[src/rtl/crc_stream_engine.sv]
// Streaming CRC engine: a byte FIFO fed over the system bus, drained one byte per clock into a
// parametrised CRC register. The FSM, FIFO pointers and bus read data are registered in one block.
module crc_stream_engine #(
  parameter int unsigned CRC_W       = 32,
  parameter logic [31:0] POLY        = 32'h814141AB,
  parameter logic [31:0] INIT        = 32'h0,
  parameter logic [31:0] XOR_OUT     = 32'h0,
  parameter bit          REFLECT_IN  = 1'b0,
  parameter bit          REFLECT_OUT = 1'b0,
  parameter int unsigned DEPTH       = 256,
  parameter logic [16:0] BASE_ADDR   = 17'h680
) (
  input  logic        clk,
  input  logic        reset,
  input  logic [16:0] saddress,
  input  logic        srd,
  input  logic        swr,
  input  logic [31:0] sdata_in,
  output logic [31:0] sdata_out,
  output logic        busy,
  output logic        irq
);

  localparam int unsigned AW = $clog2(DEPTH);
  localparam logic [CRC_W-1:0] PolyW  = POLY[CRC_W-1:0];
  localparam logic [CRC_W-1:0] InitW  = INIT[CRC_W-1:0];
  localparam logic [CRC_W-1:0] XorW   = XOR_OUT[CRC_W-1:0];
  localparam logic [AW:0]      FullCnt = (AW+1)'(DEPTH);

  localparam logic [16:0] AddrData   = BASE_ADDR;
  localparam logic [16:0] AddrStatus = BASE_ADDR + 17'h08;
  localparam logic [16:0] AddrResult = BASE_ADDR + 17'h10;
  localparam logic [16:0] AddrCtrl   = BASE_ADDR + 17'h18;
  localparam logic [16:0] AddrCount  = BASE_ADDR + 17'h20;

  typedef enum logic [1:0] {StIdle, StRun, StDone} state_e;

  function automatic logic [7:0] rev8(input logic [7:0] b);
    logic [7:0] r;
    for (int i = 0; i < 8; i++) r[i] = b[7-i];
    return r;
  endfunction

  function automatic logic [CRC_W-1:0] rev_crc(input logic [CRC_W-1:0] c);
    logic [CRC_W-1:0] r;
    for (int i = 0; i < CRC_W; i++) r[i] = c[CRC_W-1-i];
    return r;
  endfunction

  // Byte enters the top of the register, then eight MSB-first division steps.
  function automatic logic [CRC_W-1:0] crc_byte(input logic [CRC_W-1:0] c, input logic [7:0] b);
    logic [CRC_W-1:0] r;
    r = c ^ (CRC_W'(b) << (CRC_W - 8));
    for (int i = 0; i < 8; i++) r = r[CRC_W-1] ? ((r << 1) ^ PolyW) : (r << 1);
    return r;
  endfunction

  state_e           state_q, state_d;
  logic [CRC_W-1:0] crc_q, crc_d;
  logic [CRC_W-1:0] result_q, result_d;
  logic             done_q, done_d;
  logic             ovf_q, ovf_d;
  logic             irq_en_q, irq_en_d;
  logic [AW-1:0]    wptr_q, wptr_d, rptr_q, rptr_d;
  logic [AW:0]      count_q, count_d;
  logic             ctrl_pend_q;
  logic [3:0]       ctrl_bits_q;
  logic [31:0]      sdata_out_q, sdata_out_d;
  logic             busy_q, irq_q;
  logic [7:0]       mem_q [DEPTH];

  logic       wr_data, wr_ctrl, push, pop, clr, start, full, empty;
  logic [7:0] byte_in;
  logic [31:0] rdata;
  logic        unused_sdata;

  assign unused_sdata = ^sdata_in[31:8];
  assign wr_data = swr && (saddress == AddrData);
  assign wr_ctrl = swr && (saddress == AddrCtrl);
  assign full    = (count_q == FullCnt);
  assign empty   = (count_q == '0);
  assign byte_in = REFLECT_IN ? rev8(mem_q[rptr_q]) : mem_q[rptr_q];
  // CTRL writes are captured on the write edge and acted upon one edge later.
  assign clr     = ctrl_pend_q & ctrl_bits_q[1];
  assign start   = ctrl_pend_q & ctrl_bits_q[0];

  always_comb begin
    state_d  = state_q;
    crc_d    = crc_q;
    result_d = result_q;
    done_d   = done_q;
    ovf_d    = ovf_q;
    irq_en_d = irq_en_q;
    pop      = 1'b0;
    if (ctrl_pend_q) begin
      irq_en_d = ctrl_bits_q[2];
      if (ctrl_bits_q[3]) done_d = 1'b0;
    end
    case (state_q)
      StIdle: begin
        if (start) begin
          crc_d   = InitW;
          done_d  = 1'b0;
          state_d = StRun;
        end
      end
      StRun: begin
        if (!empty) begin
          pop   = 1'b1;
          crc_d = crc_byte(crc_q, byte_in);
        end else begin
          result_d = (REFLECT_OUT ? rev_crc(crc_q) : crc_q) ^ XorW;
          done_d   = 1'b1;
          state_d  = StDone;
        end
      end
      StDone:  state_d = StIdle;
      default: state_d = StIdle;
    endcase
    push = wr_data & (!full | pop);
    if (wr_data && !push) ovf_d = 1'b1;
    if (clr) begin
      state_d  = StIdle;
      crc_d    = InitW;
      result_d = '0;
      done_d   = 1'b0;
      ovf_d    = 1'b0;
      pop      = 1'b0;
      push     = 1'b0;
    end
    wptr_d  = clr ? '0 : wptr_q + AW'(push);
    rptr_d  = clr ? '0 : rptr_q + AW'(pop);
    count_d = clr ? '0 : count_q + (AW+1)'(push) - (AW+1)'(pop);
  end

  always_comb begin
    rdata = '0;
    case (saddress)
      AddrStatus: rdata = {26'd0, irq_en_q, ovf_q, done_q, (state_q == StRun), empty, full};
      AddrResult: rdata = 32'(result_q);
      AddrCount:  rdata = 32'(count_q);
      default:    rdata = '0;
    endcase
    sdata_out_d = srd ? rdata : sdata_out_q;
  end

  always_ff @(posedge clk or posedge reset) begin
    if (reset) begin
      state_q     <= StIdle;
      crc_q       <= InitW;
      result_q    <= '0;
      done_q      <= 1'b0;
      ovf_q       <= 1'b0;
      irq_en_q    <= 1'b0;
      wptr_q      <= '0;
      rptr_q      <= '0;
      count_q     <= '0;
      ctrl_pend_q <= 1'b0;
      ctrl_bits_q <= '0;
      sdata_out_q <= '0;
      busy_q      <= 1'b0;
      irq_q       <= 1'b0;
    end else begin
      state_q     <= state_d;
      crc_q       <= crc_d;
      result_q    <= result_d;
      done_q      <= done_d;
      ovf_q       <= ovf_d;
      irq_en_q    <= irq_en_d;
      wptr_q      <= wptr_d;
      rptr_q      <= rptr_d;
      count_q     <= count_d;
      ctrl_pend_q <= wr_ctrl;
      ctrl_bits_q <= wr_ctrl ? sdata_in[3:0] : ctrl_bits_q;
      sdata_out_q <= sdata_out_d;
      busy_q      <= (state_d == StRun);
      irq_q       <= done_d & irq_en_d;
    end
  end

  always_ff @(posedge clk) begin
    if (push) mem_q[wptr_q] <= sdata_in[7:0];
  end

  assign sdata_out = sdata_out_q;
  assign busy      = busy_q;
  assign irq       = irq_q;

endmodule

[config.mk]
export PLATFORM = ihp-sg13g2
export DESIGN_NAME = crc_stream_engine
export DESIGN_NICKNAME = d
export VERILOG_FILES = /design/src/rtl/crc_stream_engine.sv
export SDC_FILE = /design/constraint.sdc
export NUM_CORES = 2
export LEC_CHECK = 0
export BUFFER_PORTS_ARGS = -buffer_cell sg13g2_buf_2
export CAP_MARGIN = 20
export CORE_MARGIN = 24
export CORE_UTILIZATION = 54
export DETAILED_ROUTE_END_ITERATION = 12
export GPL_ROUTABILITY_DRIVEN = 0
export PLACE_DENSITY = 0.75
export SLEW_MARGIN = 20
export SYNTH_ARGS = -nofsm -noshare
export SYNTH_HDL_FRONTEND = slang
export SYNTH_SLANG_ARGS = --single-unit
export TNS_END_PERCENT = 5
[constraint.sdc]
create_clock -name clk -period 9.6 [get_ports clk]
set_input_delay 1.92 -clock clk [delete_from_list [all_inputs] [get_ports clk]]
set_output_delay 1.92 -clock clk [all_outputs]
set_load 0.05 [all_outputs]
### Yosys cells after proc, flatten, opt, wreduce, memory -nomap -nowiden

Memory sizes are Yosys's and may differ from the RTL's.
Index checks and enable logic that the tools add are counted.

* word-level logic and storage cells: 94
* output and inout port bits: 34
* memories: 1
* register bits after elaboration: 133
* memory bits (writable): 2048

* bitwise gates (word level): 14
* reductions and logical operators: 13
* equal/unequal tests: 10
* add/sub/neg operators: 4
* multiplexer cells: 38

Memory list
* mem_q: words 256, width 8, rd ports 1, clocked after Yosys merged registers in 0, wr ports 1, RTL line 70 `logic [7:0] mem_q [DEPTH];`

Operators by type and width (count)
* $mux 32: 14
* $pmux 32 s3: 1
* $not 11->11: 8
* $eq 17x11->1 const B: 5
* $pmux 32 s2: 1
* $xor 32x32->32: 1
* $add 8x1->8: 2
* $mux 8: 2
* $mux 1: 14
* $add 9x1->9: 1
* $eq 9x9->1 const B: 1
* $logic_not 9->1: 1
* $mux 9: 1
* $sub 9x1->9: 1
* $mux 2: 3
* $ne 3x3->1 const B: 2
* $reduce_bool 2->1: 3
* $and 1x1->1: 4
* $eq 2x1->1 const B: 2
* $pmux 2 s2: 1
* $logic_and 1x1->1: 3
* $reduce_and 3->1: 1
* $reduce_bool 3->1: 1
* $logic_not 1->1: 2
* other kinds (4): 4

### Longest topological paths before layout

An unclocked memory read counts as a cell.

* depth after elaboration: 21
* gate-level depth with buffers: 19
* mapped depth without buffers: 13

### Worst setup path after synthesis

No wires, ideal clock.

* path kind: input-to-reg
* start: input port saddress[9]
* end: memory mem_q[240][0]
* arrival time: 3683 ps
* library setup time: 122 ps
* slack: 5794 ps
* required time: 9478 ps
* cell stages on the path: 15
* cell sequence: inv_1 -> nor4_1 -> and4_1 -> nor2b_1 -> nand3_1 -> nor2b_1 -> buf_1 -> and4_1 -> buf_1 -> nand3_1 -> buf_1 -> buf_1 -> nor2_1 -> buf_1 -> mux2_1

* word-level cells in the longest chain between the ends: 6

Ends and longest elaborated chain
* from (decl): RTL line 15 `input logic [16:0] saddress,`
* $eq 17x11->1: RTL line 78 `assign wr_data = swr && (saddress == AddrData);`
* $logic_and 1x1->1: RTL line 78
* $and 1x1->1: RTL line 120 `push = wr_data & (!full | pop);`
* $mux 1: RTL line 122 `if (clr) begin`
* $mux 1: RTL line 182 `if (push) mem_q[wptr_q] <= sdata_in[7:0];`
* $mux 1 (not written as such): RTL line 182
* to (decl): RTL line 70

No other way between the ends.

### Final worst setup path

* start: register rptr_q[0]
* end: register crc_q[0]

* word-level cells in the longest chain between the ends: 14
* elaborated cells between the ends (all ways): 20
* those cells by class: 11 x mux; 8 x bitwise; 1 x memory

Ends and longest elaborated chain
* from (decl): RTL line 64 `logic [AW-1:0] wptr_q, wptr_d, rptr_q, rptr_d;`
* from (signal assigned): RTL line 171 `rptr_q <= rptr_d;`
* $mem_v2 256x8 *
* $xor 32x32->32 *: RTL line 53 `r = c ^ (CRC_W'(b) << (CRC_W - 8));`
* $mux 32 * (6 in a row): RTL line 54 `for (int i = 0; i < 8; i++) r = r[CRC_W-1] ? ((r << 1) ^ PolyW) : (r << 1);`
* $not 11->11 (no source line) / $mux 32 (equally long branches)
* $mux 32 * (2 in a row): RTL line 54
* $mux 32 *: RTL line 108 `if (!empty) begin`
* $pmux 32 s2 *: RTL line 99 `case (state_q)`
* $mux 32 *: RTL line 122
* to (signal assigned): RTL line 150 `crc_q <= InitW;`
* to (signal assigned): RTL line 165 `crc_q <= crc_d;`
* to (decl): RTL line 59 `logic [CRC_W-1:0] crc_q, crc_d;`

Mark *: on every way between the ends. The rest lies on a longest branch, timed or not. The select of a mux whose other input is x is not followed.
A chain may end at the register's enable or synchronous reset.

==> flow_metrics.env <==
export IMPL_grt_max_degree=17
export IMPL_route_detailed_drc=0
export IMPL_postLayoutCoreUtil_pct=63.0
export IMPL_ys_warn_count=1
export IMPL_diodes=0
export IMPL_ys_ff_latch=2180
export IMPL_synth_compound_area_share_pct=2.86
export IMPL_die_y_um=637
export IMPL_p_leak_uw=9.55
export IMPL_synth_top_area_share_pct=57.0
export IMPL_start_util_pct=54.3
export IMPL_maxSlewHeadroom_pct=56.6
export IMPL_grt_ovfl_total=0
export IMPL_nets=9694
export IMPL_numPortBuffers=62
export IMPL_core_area_um2=345000
export IMPL_crit_required_ns=9.93
export IMPL_synthDistinctLibCells=34
export IMPL_irDropWorstVdd_mv=3.04
export IMPL_placed_area_um2=199000
export IMPL_drt_iter0_drc=4057
export IMPL_arrival_ns=6.05
export IMPL_fp_dieW_um=637
export IMPL_clk_pin_slew_ns=0.02
export IMPL_failed_checks="max-fanout violations"
export IMPL_wl_metal3_mm=187
export IMPL_firstDrtPassIters=5
export IMPL_drv_slew=0
export IMPL_p_comb_share_pct=1.1
export IMPL_htree_levels=6
export IMPL_dieArea_um2=406000
export IMPL_finalHoldViolations=0
export IMPL_hold_slack_ns=0.284
export IMPL_drv_fanout=1
export IMPL_wl_metal4_mm=18.7
export IMPL_worst_pin_slew_ns=1.09
export IMPL_area_delta_synth_final_pct=16.0
export IMPL_vias=64000
export IMPL_p_per_area_nw_per_um2=99.2
export IMPL_rsz0062_at_grt="no"
export IMPL_grt_pass1_vias=67100
export IMPL_outcome="finished, violations left"
export IMPL_post_route_period_util_pct=59.6
export IMPL_final_setup_worst_slack_ns=3.88
export IMPL_dp_worst_setup_slack_ns=3.90
export IMPL_crit_fanout=8
export IMPL_cts_made_buffers=354
export IMPL_clockPowerShare_pct=41.8
export IMPL_layout_min_cycle_time_ns=5.72
export IMPL_drive_above_1_share_pct=4.86
export IMPL_synth_comb_area_leader="multiplexers"
export IMPL_track_usage_pct=12.6
export IMPL_max_freq_mhz=175
export IMPL_worstSkewPairLatency_ns=0.47
export IMPL_synth_area_top_cells="dfrbpq_1 (57%), mux2_1 (21%), mux4_1 (9.0%), buf_1 (2.0%), nor2_1 (1.3%)"
export IMPL_grt_pass1_wl_mm=581
export IMPL_cts_resized_gates=0
export IMPL_start_kind="flop"
export IMPL_syn_inst=7309
export IMPL_critical_path_slowest_cell="a221oi_1"
export IMPL_endpoint_kind="flop"
export IMPL_drt_wl_total_mm=408
export IMPL_cts_path_max_buffers=4
export IMPL_io_pins=87
export IMPL_ctsHoldBuffers=0
export IMPL_synth_simple_area_share_pct=4.01
export IMPL_critPathBufInv=6
export IMPL_syn_area_um2=187000
export IMPL_ys_seq_area_share_pct=57.0
export IMPL_syn_mean_instance_area_um2=25.6
export IMPL_routed_via_density=6.61
export IMPL_wl_per_cell_um=42.1
export IMPL_taps=0
export IMPL_crit_path_max_incr_delay_ns=0.59
export IMPL_hold_class="reg2reg"
export IMPL_synth_xor_area_share_pct=0.659
export IMPL_dp_hpwl_mm=300
export IMPL_cts_setup_buffers=0
export IMPL_synthMuxAreaShare_pct=30.3
export IMPL_crit_path_cell_trace="buf_1 -> buf_1 -> buf_1 -> buf_1 -> buf_1 -> buf_1 -> mux4_1 -> nand2_1 -> a21oi_1 -> a21oi_1 -> o21ai_1 -> nand3_1 -> a221oi_1 -> xor2_1 -> xnor2_1 -> xnor2_1 -> xnor2_1 -> xnor2_1 -> o21ai_1"
export IMPL_cts_sinks=2180
export IMPL_intPower_uw=18400
export IMPL_critical_path_most_common_cell="buf_1"
export IMPL_antenna_left=0
export IMPL_switching_share_pct=14.5
export IMPL_wl_metal2_mm=201
export IMPL_root_buffer="buf_16"
export IMPL_layout_common_cells="mux2_1 (2196), dfrbpq_1 (2180), tiehi (2048), buf_1 (738), mux4_1 (443)"
export IMPL_skew_ns=0.0211
export IMPL_rows=155
export IMPL_cap_violations=0
export IMPL_pwr_share_seq_pct=57.1
export IMPL_synth_top_cell_by_area="dfrbpq_1"
export IMPL_final_common_cell="mux2_1"
export IMPL_path_class="reg2reg"
export IMPL_power_switching_uw=3130
export IMPL_setup_viol=0
export IMPL_tns_ns=0
export IMPL_critPathTopFamily="buffers and inverters"
export IMPL_antenna_found_initial=1
export IMPL_fin_area_um2=217000
export IMPL_cts_tree="built"
[worst paths after layout]
check | startpoint | end | slack [ns] | cells past startpoint
min in group asynchronous | reset | sdata_out[26] | 1.72 | 2
max in group asynchronous | reset | rptr_q[6] | 6.52 | 7
min reg2reg | sdata_out[24] | sdata_out[24] | 0.28 | 2
max reg2reg | rptr_q[0] | crc_q[0] | 3.88 | 19
min | sdata_out[24] | sdata_out[24] | 0.28 | 2
max | rptr_q[0] | crc_q[0] | 3.88 | 19
[through the flow]
| step | power [µW] | instances |
|---|---|---|
| detailed placement | 12600 | 9285 |
| global placement | 12600 | 9285 |
| global route | 21900 | 9688 |
| finish | 21600 | 9688 |
| floorplan | 12600 | 9356 |
| CTS | 21500 | 9688 |
[power groups by stage]
stage	logic (µW)	clock network (µW)	registers, µW
after floorplan	152	0	12400
after global placement	218	0	12400
after detailed placement	223	0	12400
after CTS	224	8980	12300
after global routing	275	9310	12300
final	243	9000	12300
[cell type report]
class | count | area (µm²)
Fill cell | 15200 | 128000
Sequential cell | 2180 | 107000
Multi-Input combinational cell | 4146 | 70800
Clock buffer | 402 | 18200
Tie cell | 2048 | 14900
Timing Repair Buffer | 802 | 5940
Inverter | 109 | 599
Clock inverter | 1 | 5.44
[Yosys cell counts]
cell      number
a21o_1         6
a21oi_1       88
a221oi_1      77
a22oi_1      141
and2_1        33
and3_1         3
and4_1         3
buf_1        524
buf_16        14
buf_2        178
buf_4         72
buf_8         85
dfrbpq_1    2180
inv_1        106
inv_2          3
mux2_1      2196
mux4_1       443
nand2_1      149
nand2b_1     184
nand3_1       90
nand3b_1       3
nand4_1       30
nor2_1       329
nor2_2         1
nor2b_1       27
nor2b_2        1
nor3_1        30
nor4_1        16
o21ai_1      202
or2_1          5
or4_1          4
tiehi          1
xnor2_1       59
xor2_1        26
[state kept, by name, indices dropped and copies added, names as in the netlist]
signal,flops
irq_en_q,1
irq,1
count_q,9
ctrl_bits_q,4
mem_q,2048
wptr_q,8
ovf_q,1
crc_q,32
sdata_out,32
state_q,2
result_q,32
ctrl_pend_q,1
done_q,1
rptr_q,8
[cell families after synthesis]
logic type | count (synthesis)
compound gates | 514
xor+xnor | 85
buf+inv | 982
flops | 2180
mux | 2639
other cells | 1
simple gates | 908
[metal layers]
| layer | part of all wire [%] | global-route usage (%) |
|---|---|---|
| Metal2 | 49 | 29.0 |
| Metal3 | 46 | 21.1 |
| Metal4 | 4.6 | 0.979 |
| Metal5 | 0.42 | 0.126 |
[worst register-to-register path: stages, from the launching register on]
cell	delay (ns)
dfrbpq_1	0.42
buf_1	0.26
buf_1	0.36
buf_1	0.41
buf_1	0.37
buf_1	0.33
buf_1	0.32
mux4_1	0.16
nand2_1	0.07
a21oi_1	0.19
a21oi_1	0.12
o21ai_1	0.23
nand3_1	0.18
a221oi_1	0.59
xor2_1	0.47
xnor2_1	0.23
xnor2_1	0.27
xnor2_1	0.31
xnor2_1	0.16
o21ai_1	0.12
No activity file was read; power rests on OpenSTA's default activity.
